==> config.mk <==
export PLATFORM = asap7
export DESIGN_NAME = div_ctrl
export DESIGN_NICKNAME = d
export VERILOG_FILES = /design/src/rtl/div_ctrl_pkg.sv /design/src/rtl/div_step.sv /design/src/rtl/div_ctrl.sv
export SDC_FILE = /design/constraint.sdc
export NUM_CORES = 1
export LEC_CHECK = 0
export ABC_AREA = 1
export CELL_PAD_IN_SITES_DETAIL_PLACEMENT = 1
export CELL_PAD_IN_SITES_GLOBAL_PLACEMENT = 2
export CORE_ASPECT_RATIO = 0.8
export CORE_MARGIN = 0.5
export CORE_UTILIZATION = 37
export CORNER = BC
export DETAILED_ROUTE_END_ITERATION = 10
export DONT_BUFFER_PORTS = 1
export PLACE_DENSITY_LB_ADDON = 0.1
export SLEW_MARGIN = 25
export SYNTH_ARGS = -nofsm -noshare
export SYNTH_HDL_FRONTEND = slang
export SYNTH_HIERARCHICAL = 1
export SYNTH_MINIMUM_KEEP_SIZE = 0
export SYNTH_SLANG_ARGS = --single-unit
==> constraint.sdc <==
# times in ps, capacitances in fF
create_clock -name clk_i -period 455 [get_ports clk_i]
set_clock_uncertainty 20 [all_clocks]
set_input_delay 68.25 -clock clk_i [delete_from_list [all_inputs] [get_ports clk_i]]
set_output_delay 68.25 -clock clk_i [all_outputs]
set_load 10 [all_outputs]
==> src/rtl/div_ctrl_pkg.sv <==
// div_ctrl_pkg: shared constants and state type for the RV32M divide sequencer.
// No ports; imported by div_ctrl and div_step.
package div_ctrl_pkg;

  localparam int DIV_DW   = 32;
  localparam int DIV_AW   = 5;
  localparam int DIV_ITER = 32;

  localparam logic [2:0] FUN3_DIV  = 3'b100;
  localparam logic [2:0] FUN3_DIVU = 3'b101;
  localparam logic [2:0] FUN3_REM  = 3'b110;
  localparam logic [2:0] FUN3_REMU = 3'b111;

  localparam logic [6:0] FUN7_MULDIV = 7'b0000001;

  typedef enum logic [1:0] {
    DIV_IDLE = 2'd0,
    DIV_CALC = 2'd1,
    DIV_DONE = 2'd2
  } div_state_t;

endpackage

==> src/rtl/div_step.sv <==
// div_step: one combinational restoring-divide iteration.
// Ports: i_rem/i_quo/i_dvs in, o_rem/o_quo out (all W bits).
module div_step
  import div_ctrl_pkg::*;
#(
  parameter int W = DIV_DW
) (
  input  logic [W-1:0] i_rem,
  input  logic [W-1:0] i_quo,
  input  logic [W-1:0] i_dvs,
  output logic [W-1:0] o_rem,
  output logic [W-1:0] o_quo
);

  // Shifted partial remainder needs one extra bit for
  // unsigned divisors with the MSB set.
  logic [W:0] w_sh;
  logic       w_ge;

  assign w_sh  = {i_rem, i_quo[W-1]};
  assign w_ge  = w_sh >= {1'b0, i_dvs};
  assign o_rem = w_ge ? (w_sh[W-1:0] - i_dvs)
                      : w_sh[W-1:0];
  assign o_quo = {i_quo[W-2:0], w_ge};

endmodule

==> src/rtl/div_ctrl.sv <==
// div_ctrl: multi-cycle DIV/DIVU/REM/REMU sequencer with stall/flush handshake.
// Ports: clk_i, rst_i, start_i, funct3_i, op1_i, op2_i, reg_waddr_i, flush_i -> stall_o, busy_o, reg_we_o, reg_waddr_o, reg_wdata_o.
module div_ctrl
  import div_ctrl_pkg::*;
#(
  parameter int DATA_WIDTH  = DIV_DW,
  parameter int RADDR_WIDTH = DIV_AW
) (
  input  logic                   clk_i,
  input  logic                   rst_i,
  input  logic                   start_i,
  input  logic [2:0]             funct3_i,
  input  logic [DATA_WIDTH-1:0]  op1_i,
  input  logic [DATA_WIDTH-1:0]  op2_i,
  input  logic [RADDR_WIDTH-1:0] reg_waddr_i,
  input  logic                   flush_i,
  output logic                   stall_o,
  output logic                   busy_o,
  output logic                   reg_we_o,
  output logic [RADDR_WIDTH-1:0] reg_waddr_o,
  output logic [DATA_WIDTH-1:0]  reg_wdata_o
);

  localparam int W  = DATA_WIDTH;
  localparam int CW = $clog2(DIV_ITER);
  localparam logic [CW-1:0] LAST = CW'(DIV_ITER - 1);

  div_state_t             r_state;
  logic [CW-1:0]          r_cnt;
  logic [2:0]             r_funct3;
  logic [RADDR_WIDTH-1:0] r_waddr;
  logic [W-1:0]           r_rem;
  logic [W-1:0]           r_quo;
  logic [W-1:0]           r_dvs;
  logic [W-1:0]           r_res;
  logic                   r_qneg;
  logic                   r_rneg;

  logic         w_signed;
  logic         w_rem_op;
  logic         w_dz;
  logic         w_ovf;
  logic [W-1:0] w_a_abs;
  logic [W-1:0] w_b_abs;
  logic [W-1:0] w_spec;
  logic [W-1:0] w_rem_n;
  logic [W-1:0] w_quo_n;
  logic         w_r_rem;
  logic [W-1:0] w_fin;
  logic         w_wr;

  assign w_signed = (funct3_i == FUN3_DIV)
                  | (funct3_i == FUN3_REM);
  assign w_rem_op = (funct3_i == FUN3_REM)
                  | (funct3_i == FUN3_REMU);

  assign w_a_abs = (w_signed & op1_i[W-1]) ? -op1_i : op1_i;
  assign w_b_abs = (w_signed & op2_i[W-1]) ? -op2_i : op2_i;

  assign w_dz  = op2_i == '0;
  assign w_ovf = w_signed
               & (op1_i == {1'b1, {(W-1){1'b0}}})
               & (op2_i == '1);

  // Results that bypass the iteration loop entirely.
  always_comb begin
    w_spec = '0;
    unique case (1'b1)
      w_dz:     w_spec = w_rem_op ? op1_i : '1;
      w_ovf:    w_spec = w_rem_op ? '0 : op1_i;
      default:  w_spec = '0;
    endcase
  end

  div_step #(.W(W)) u_step (
    .i_rem (r_rem),
    .i_quo (r_quo),
    .i_dvs (r_dvs),
    .o_rem (w_rem_n),
    .o_quo (w_quo_n)
  );

  assign w_r_rem = (r_funct3 == FUN3_REM)
                 | (r_funct3 == FUN3_REMU);
  assign w_fin = w_r_rem
               ? (r_rneg ? -w_rem_n : w_rem_n)
               : (r_qneg ? -w_quo_n : w_quo_n);

  always_ff @(posedge clk_i) begin
    if (rst_i) begin
      r_state  <= DIV_IDLE;
      r_cnt    <= '0;
      r_funct3 <= '0;
      r_waddr  <= '0;
      r_rem    <= '0;
      r_quo    <= '0;
      r_dvs    <= '0;
      r_res    <= '0;
      r_qneg   <= 1'b0;
      r_rneg   <= 1'b0;
    end else if (flush_i) begin
      r_state <= DIV_IDLE;
      r_cnt   <= '0;
    end else begin
      unique case (r_state)
        DIV_IDLE: begin
          if (start_i) begin
            r_funct3 <= funct3_i;
            r_waddr  <= reg_waddr_i;
            if (w_dz | w_ovf) begin
              r_res   <= w_spec;
              r_state <= DIV_DONE;
            end else begin
              r_rem   <= '0;
              r_quo   <= w_a_abs;
              r_dvs   <= w_b_abs;
              r_qneg  <= w_signed & (op1_i[W-1] ^ op2_i[W-1]);
              r_rneg  <= w_signed & op1_i[W-1];
              r_cnt   <= '0;
              r_state <= DIV_CALC;
            end
          end
        end
        DIV_CALC: begin
          r_rem <= w_rem_n;
          r_quo <= w_quo_n;
          r_cnt <= r_cnt + 1'b1;
          if (r_cnt == LAST) begin
            r_res   <= w_fin;
            r_state <= DIV_DONE;
          end
        end
        DIV_DONE: r_state <= DIV_IDLE;
        default:  r_state <= DIV_IDLE;
      endcase
    end
  end

  // Flush in DONE must kill the write in the same cycle,
  // so the write strobe is gated combinationally.
  assign w_wr = (r_state == DIV_DONE) & ~flush_i;

  assign stall_o = ((r_state == DIV_IDLE) & start_i & ~flush_i)
                 | (r_state == DIV_CALC);
  assign busy_o      = r_state != DIV_IDLE;
  assign reg_we_o    = w_wr;
  assign reg_waddr_o = w_wr ? r_waddr : '0;
  assign reg_wdata_o = w_wr ? r_res : '0;

endmodule

==> flow_summary.ini, run 1 <==
[power]
leakage_nw = 189
p_int_mw = 1.51
p_sw_mw = 1.11
p_total_mw = 2.62
ir_drop_uv = 4310
p_sw_share_pct = 42.3
share_seq_of_total_power_pct = 20.2
power_frac_clock_pct = 27.9
power_per_cell_area_nw_per_um2 = 9420
pwr-share-comb_pct = 51.9

[place]
portBuffers = 0
place_worst_setup_slack_ps = -7.47
gp_congestion = 0.603
placed_area_um2 = 259
hpwl_um = 6320

[floorplanning]
die_w_um = 30.1
core-area_um2 = 675
rows = 86
initial_core_util_pct = 37.2
num_io_pins = 116
dieArea_um2 = 732
die_height_um = 24.3

[sta]
fin_hold_ws_ps = 5.49
rsz0062_at_grt = yes
period_share_pct = 97.6
worstMarginPinSlew_ps = 221
hold_viol = 0
setup_ws_ps = 11.1
slew_violations = 0
setup_viol = 0
slew_headroom_pct = 31.0
max_freq_ghz = 2.25
finalCriticalPeriod_ps = 444

[synth]
synthArstFlopShare_pct = 0
yosys.area.top_type = DFFHQNx1
ys_types = 42
syn_nets = 2431
ys_ff_latch = 144
avgSynthCellArea_um2 = 0.107
syn_area_um2 = 251
synth_most_common_cell = NOR2x1
synth_cells = 2354
yosys.area.top_type_share_pct = 16.7
synthFlopType = DFFHQNx1
yosys-top-cells-count = NOR2x1, INVx1, NAND2x1
yosys_warnings = 33
synth.area.top_cells = DFFHQNx1, NOR2x1, OAI21x1
seq_area_frac_synth_pct = 16.7

[clock_network]
clk_path_buf_depth = 2
cts_root_buf = BUFx8
ctsHtreeMaxLevel = 4
insertion_delay_ps = 67
cts_num_sinks = 144
numCtsBuffers = 17
cts_tree = built
path_clk_slew_ps = 12

[global_route]
grt_max_degree = 56
grt_pass1_wl_um = 11200
grt_pass1_vias = 18100
overflow = 0
track_usage_pct = 12.9

[setup_path]
crit_type = reg -> reg
startpoint_type = register
crit_fanout = 15
arrival_ps = 469
end_kind = register
required_ps = 481

[detailed_routing]
dr.pass1.iters = 4
drc = 0
drt-m2-wl_um = 3750
finalWirelength_um = 7800
routed_via_density = 7.34
dr_wl_m4_um = 677
wl_per_cell_um = 2.86
route.m3.wl_um = 3280
drtIter0Drc = 253
antenna_left = 0
vias = 20000

[layout]
antenna_cells = 0
fill_cells = 4583
final_area_um2 = 278
finalNetCount = 2578
area_growth_pct = 10.8
drive_gt1_share_pct = 27.7

[outcome]
status = finished clean

[flow_run]
cap_violations = 0

[hold_path]
hold_path_class = in -> reg
[worst max-delay path: stages (launching register included)]
cell and delay, ps:
DFFHQNx1 41, INVx2 9, XNOR2x1 27, NAND2x2 19, INVx2 11, NAND2x2 13, NOR2x2 11, NAND2x2 13
INVx3 7, NAND2x2 9, AOI21x1 14, NOR2x2 21, BUFx6f 23, BUFx12f 18, NAND2x2 7, OAI21x1 10
NOR2x1 20, NAND3x1 19, NOR2x1 12, NAND2x1 11, OAI21x1 13, AOI21x1 15, OAI21x1 14, AOI21x1 15
OAI21x1 12, AOI21x1 11
[stage by stage]
step                instances  util (%)  TNS [ps]
finish                   2730      41.3         0
global route             2730      41.3     -32.2
CTS                      2663      40.2     -1.01
detailed placement       2583      38.3     -10.9
global placement         2583      38.3     -6.92
floorplan                2354         -         0
[registers in the layout, indices dropped and copies added (netlist names)]
name and flops:
r_waddr 5, r_qneg 1, r_state 2, r_rem 32, r_rneg 1, r_dvs 32
r_funct3 2, r_quo 32, r_res 32, r_cnt 5
[power groups by stage]
stage / clock [mW] / combinational (mW) / sequential (mW)
3_5_place_dp: 0 / 1.24 / 0.542
2_1_floorplan: 0 / 1.07 / 0.540
4_1_cts: 0.740 / 1.27 / 0.529
3_3_place_gp: 0 / 1.23 / 0.542
5_1_grt: 0.757 / 1.42 / 0.530
6_report: 0.731 / 1.36 / 0.529
[worst paths after layout]
| check | startpoint | to | slack (ps) | cells after the start |
|---|---|---|---|---|
| max | r_dvs[11] | r_res[26] | 11 | 25 |
| min | op1_i[4] | r_quo[4] | 5 | 4 |
| max reg2reg | r_dvs[11] | r_res[26] | 11 | 25 |
| min reg2reg | r_cnt[3] | r_cnt[3] | 16 | 1 |
[final cells by class]
class | instances | area [µm²] | area share (%)
repair buffers | 261 | 23.3 | 8.38
clock buffers | 21 | 6.74 | 2.42
flip-flops and latches | 144 | 42.0 | 15.1
inverters | 358 | 16.2 | 5.83
multi-input cells | 1719 | 182 | 65.4
well taps | 216 | 6.30 | 2.26
clock inverters | 11 | 1.88 | 0.676
[per-layer routing]
metal | part of all wire [%] | up-vias | global-route usage, %
M1 | - | 7725 | -
M2 | 48 | 11400 | 34.8
M3 | 42 | 864 | 22.2
M4 | 8.7 | 82 | 4.61
M5 | 1.3 | 0 | 1.76
M6 | 0 | 0 | 0
M7 | 0 | - | 0
[cell usage in the layout, fill, tap and decap left out, types with 7 or more instances in the layout]
| cell type | instances |
|---|---|
| AND2x2 | 66 |
| AND3x1 | 97 |
| AND4x1 | 9 |
| AO21x1 | 143 |
| AOI211x1 | 7 |
| AOI21x1 | 187 |
| BUFx16f | 16 |
| BUFx2 | 44 |
| BUFx3 | 201 |
| BUFx6f | 13 |
| DFFHQNx1 | 144 |
| INVx1 | 320 |
| INVx2 | 37 |
| NAND2x1 | 257 |
| NAND2x2 | 49 |
| NAND3x1 | 27 |
| NOR2x1 | 371 |
| NOR2x2 | 20 |
| OA21x2 | 87 |
| OAI21x1 | 212 |
| OAI22x1 | 7 |
| OR2x2 | 13 |
| OR4x1 | 8 |
| XNOR2x2 | 25 |
| XOR2x2 | 94 |
[what timing repair did]
item	4_1_cts	5_1_grt
setup buffers	5	65
resized for setup	11	37
setup endpoints to repair	9	23
hold buffers	43	1
endpoints found under the hold margin	40	1
pin swaps	8	62
cloned	0	1
[logic make-up (layout without fill, tap and decap cells)]
kind of cell | after synthesis | count (layout) | synth area share (%)
buf+inv | 491 | 651 | 11.2
fa+ha+maj | 2 | 2 | 0.133
xor+xnor | 126 | 126 | 8.09
flops | 144 | 144 | 16.7
compound gates | 656 | 656 | 28.7
simple gates | 935 | 935 | 35.2
Power figures use the tool's default switching activity.
==> inputs of run 2 (changes only) <==
ABC_CLOCK_PERIOD_IN_PS = 510   (was not set)
CORE_UTILIZATION = 41   (was 37)
SYNTH_HIERARCHICAL = not set   (was 1)
SYNTH_MINIMUM_KEEP_SIZE = not set   (was 0)
clock period = 510 ps   (was 455 ps; I/O delays follow)
==> run 2 against run 1 <==
Utilization up 2.2 points. Routed wire length down 13%. Flip-flop and latch count unchanged. Critical endpoint unchanged.
==> flow_summary.ini, run 2 <==
[outcome]
status = finished clean

[hold_path]
min_from = rst_i
hold_path_class = in -> reg

[layout]
layout.cells.most_common = NAND2x1
final_core_util_pct = 43.4
finalNetCount = 2151
drive_gt1_share_pct = 25.9
area_growth_pct = 4.70
final_area_um2 = 243
final_cell_mix = NAND2x1, INVx1, NOR2x1
finalNonFillerCells = 2283
antenna_cells = 0

[sta]
fin_hold_ws_ps = 7.18
slew_headroom_pct = 45.6
slew_violations = 0
hold_viol = 0
fin_tns_setup_ps = 0
finalCriticalPeriod_ps = 480
setup_ws_ps = 29.6
max_freq_ghz = 2.08
period_share_pct = 94.2
setup_viol = 0
worstMarginPinSlew_ps = 174
rsz0062_at_grt = no

[global_route]
grt_pass1_wl_um = 9930
grt_max_degree = 77
grt_pass1_vias = 16400
overflow = 0
track_usage_pct = 13.3

[setup_path]
required_ps = 539
crit_type = reg -> reg
crit_top_cell = OAI21x1
crit_start = r_rem[14]
crit_fanout = 12
critPathMaxStageDelay_ps = 59
crit_chain = XOR2x1, NOR2x2, NAND2x2, NOR2x2, NAND2x1, OAI21x1, OAI21x1, NAND2x2, OAI21x1, INVx1, NAND2x1, NOR2x2, NAND3x2, OAI21x1, NAND2x1, OAI21x1, OAI21x1, OAI21x1, AOI21x1
arrival_ps = 510
end_kind = register
startpoint_type = register
r2r_start = r_rem[14]
critical_path.slowest_cell = DFFHQNx1

[synth]
synth_most_common_cell = NAND2x1
yosys.area.top_type = DFFHQNx1
ys_ff_latch = 144
yosys-top-cells-count = NAND2x1, INVx1, NOR2x1
yosys.area.top_type_share_pct = 18.1
avgSynthCellArea_um2 = 0.110
synth_cells = 2104
synthFlopType = DFFHQNx1
synthArstFlopShare_pct = 0
synth.area.top_cells = DFFHQNx1, NAND2x1, AOI21x1
yosys_warnings = 1
seq_area_frac_synth_pct = 18.1
syn_nets = 2181
ys_types = 49
syn_area_um2 = 232

[flow_run]
cap_violations = 0

[clock_network]
clk_path_buf_depth = 2
numCtsBuffers = 17
path_clk_slew_ps = 11
cts_tree = built
cts_root_buf = BUFx8
post_cts_resized = 0
cts_num_sinks = 144
insertion_delay_ps = 64
ctsHtreeMaxLevel = 4

[power]
p_int_mw = 1.27
power_frac_clock_pct = 28.7
p_sw_mw = 0.959
pwr-share-comb_pct = 48.8
leakage_nw = 158
ir_drop_uv = 4430
p_total_mw = 2.23
share_seq_of_total_power_pct = 22.5
p_sw_share_pct = 43.1
power_per_cell_area_nw_per_um2 = 9180

[detailed_routing]
dr.pass1.iters = 4
finalWirelength_um = 6770
route.m3.wl_um = 2910
dr_wl_m4_um = 638
drtIter0Drc = 184
antenna_left = 0
drt-m2-wl_um = 3130
vias = 17900
routed_via_density = 7.83
drc = 0
wl_per_cell_um = 2.96

[floorplanning]
rows = 78
core-area_um2 = 558
initial_core_util_pct = 41.5
num_io_pins = 116
die_w_um = 27.6
die_height_um = 22.3
dieArea_um2 = 614

[place]
place_worst_setup_slack_ps = 28.3
gp_congestion = 0.586
placed_area_um2 = 232
hpwl_um = 5400
place_inst = 2235
portBuffers = 0
run 2: changes by cell type after synthesis, moves of 29 or more:
cell,before,now
OA21x2,87,136
AOI21x1,187,153
AND3x1,97,50
NOR2x1,375,203
INVx1,350,276
AND2x2,68,97
OAI21x1,212,145
OA211x2,0,37
NAND2x1,263,298
run 2: cell type report:
class                      count  area, µm²
fill                        3813        316
multi-input combinational   1566        168
sequential                   144       42.0
inverter                     286       12.7
clock buffer                  21       6.69
tap                          196       5.72
timing repair buffer          59       5.28
clock inverter                11       2.46
run 2: kinds of logic after synthesis:
group | count (synthesis) | synth area share [%]
adder cells (fa/ha/maj) | 1 | 0.0881
AO/OA/AOI/OAI | 674 | 32.2
flip-flops | 144 | 18.1
AND/OR/NAND/NOR | 769 | 31.6
buffers and inverters | 394 | 9.53
XOR/XNOR | 122 | 8.49
run 2: repair_timing:
item | 4_1_cts | 5_1_grt
hold buffers | 16 | 0
hold endpoints to repair | 24 | 0
setup buffers | 0 | 0
run 2: worst paths after layout:
check | cells after the start | slack (ps) | to
hold reg to reg | 1 | 15 | r_res[8]
hold / removal | 2 | 7 | r_quo[0]
setup reg to reg | 19 | 30 | r_res[26]
setup / recovery | 19 | 30 | r_res[26]
run 2: power by group through the flow:
stage / combinational, mW / sequential (mW) / clock, mW
2_1_floorplan: 0.987 / 0.497 / 0
5_1_grt: 1.14 / 0.503 / 0.662
3_3_place_gp: 1.07 / 0.513 / 0
3_5_place_dp: 1.08 / 0.513 / 0
4_1_cts: 1.09 / 0.501 / 0.647
6_report: 1.09 / 0.501 / 0.640
run 2: metal layers:
metal	part of all wire [%]	track usage [%]
M2	46	34.8
M5	1.3	1.87
M3	43	23.5
M4	9.4	5.09
M6	0	0
M7	0	0
run 2: worst max-delay path, delay by kind of cell (launching register included):
kind	cells	cell delay (ps)
AND/OR/NAND/NOR	9	191
AO/OA/AOI/OAI	8	137
flip-flops	1	59
XOR/XNOR	1	33
buffers and inverters	1	17
==> inputs of run 3 (changes only) <==
CORE_UTILIZATION = 25   (was 41)
GPL_ROUTABILITY_DRIVEN = 0   (was not set)
==> run 3 against run 2 <==
Largest power group unchanged. Critical endpoint is now r_res[30]. First-iteration DRC count rose by 23%. Utilization fell by 17 points. Flip-flop and latch count did not move. Highest routed layer unchanged. Hold slack improved by 1.0 ps. Routed wire length rose by 16%. Final cell count rose by 2.8%. Fmax fell by 0.52%.
==> flow_summary.ini, run 3 (same netlist as run 2, synthesis figures left out) <==
[outcome]
status = finished clean

[detailed_routing]
antenna_left = 0
drc = 0
dr.pass1.iters = 4
drtIter0Drc = 227
routed_via_density = 7.62
vias = 17900
wl_per_cell_um = 3.34
finalWirelength_um = 7830

[place]
portBuffers = 0
hpwl_um = 6240
place_inst = 2294

[setup_path]
crit_type = reg -> reg
crit_fanout = 9
required_ps = 538
arrival_ps = 511
reg2reg_depth = 20
startpoint_type = register
end_kind = register

[sta]
slew_violations = 0
hold_viol = 0
rsz0062_at_grt = no
fin_tns_setup_ps = 0
period_share_pct = 94.7
slew_headroom_pct = 40.2
finalCriticalPeriod_ps = 483
max_freq_ghz = 2.07
setup_viol = 0
worstMarginPinSlew_ps = 191
fin_hold_ws_ps = 8.22

[layout]
drive_gt1_share_pct = 26.2
area_growth_pct = 6.04
antenna_cells = 0
final_cell_mix = NAND2x1, INVx1, NOR2x1
layout.cells.most_common = NAND2x1
finalNonFillerCells = 2348
finalNetCount = 2161
final_core_util_pct = 26.8

[clock_network]
cts_root_buf = BUFx8
insertion_delay_ps = 65
numCtsBuffers = 17
hold_buffers = 22
ctsHtreeMaxLevel = 4
post_cts_resized = 0
postCtsSetupBuffers = 0
cts_num_sinks = 144
cts_tree = built
path_clk_slew_ps = 13
clk_path_buf_depth = 2

[floorplanning]
die_height_um = 28.2
core-area_um2 = 917
num_io_pins = 116
initial_core_util_pct = 25.3
dieArea_um2 = 989
die_w_um = 35.0
rows = 100

[power]
ir_drop_uv = 3440
power_per_cell_area_nw_per_um2 = 9380
p_total_mw = 2.30
leakage_nw = 160

[global_route]
grt_pass1_wl_um = 11100
overflow = 0
grt_pass1_vias = 16400
grt_max_degree = 76
track_usage_pct = 9.54

[hold_path]
hold_path_class = in -> reg
hold_depth = 3

[flow_run]
cap_violations = 0
[run 3: power breakdown]
group | switching, mW | leakage, nW | internal (mW) | total (mW)
clock | 0.251 | 8.54 | 0.448 | 0.699
combinational | 0.690 | 128 | 0.413 | 1.10
sequential | 0.0420 | 23.4 | 0.460 | 0.502
total | 0.983 | 160 | 1.32 | 2.30
[run 3: area by class of cell]
cell class	count	area, µm²
Fill cell	4993	671
Multi-Input combinational cell	1566	168
Sequential cell	144	42.0
Inverter	286	12.7
Clock buffer	23	7.52
Tap cell	251	7.32
Timing Repair Buffer	69	6.30
Clock inverter	9	2.10
[run 3: metrics by stage]
step	worst slack (ps)	instance area, µm²
after CTS	28.8	246
after global routing	6.23	246
after detailed placement	30.3	234
after floorplan	74.7	232
final	27.1	246
after global placement	35.1	234
[run 3: layer usage]
metal  track usage (%)  wire length, µm  vias to the layer above
M7                   0                0                        -
M6                   0                0                        0
M5                1.21               86                        0
M4                2.06              366                       72
M3                16.8             3310                      587
M2                26.6             4070                    10400
M1                   -                -                     6841
[run 3: path summary, 6_finish.rpt]
check                                 end  slack [ps]     start
worst min register to register   r_res[8]          15  r_res[8]
worst min-delay path             r_res[4]           8  op1_i[4]
worst max-delay path            r_res[30]          27  r_rem[4]
worst max register to register  r_res[30]          27  r_rem[4]
[run 3: worst max-delay path, stage by stage, from the launching register on]
cell and delay [ps]:
DFFHQNx1 55, INVx1 24, NAND2x1 21, AOI21x1 15, AOI21x1 25, INVx3 12
NAND2x1 13, OAI21x1 13, OAI21x1 28, NAND2x2 23, BUFx3 33, NOR2x1 27
AND2x2 26, AND3x1 26, AO21x1 34, NAND2x1 12, AOI21x1 11, NAND2x1 11
OAI21x1 7, OAI21x1 9, AOI21x1 11
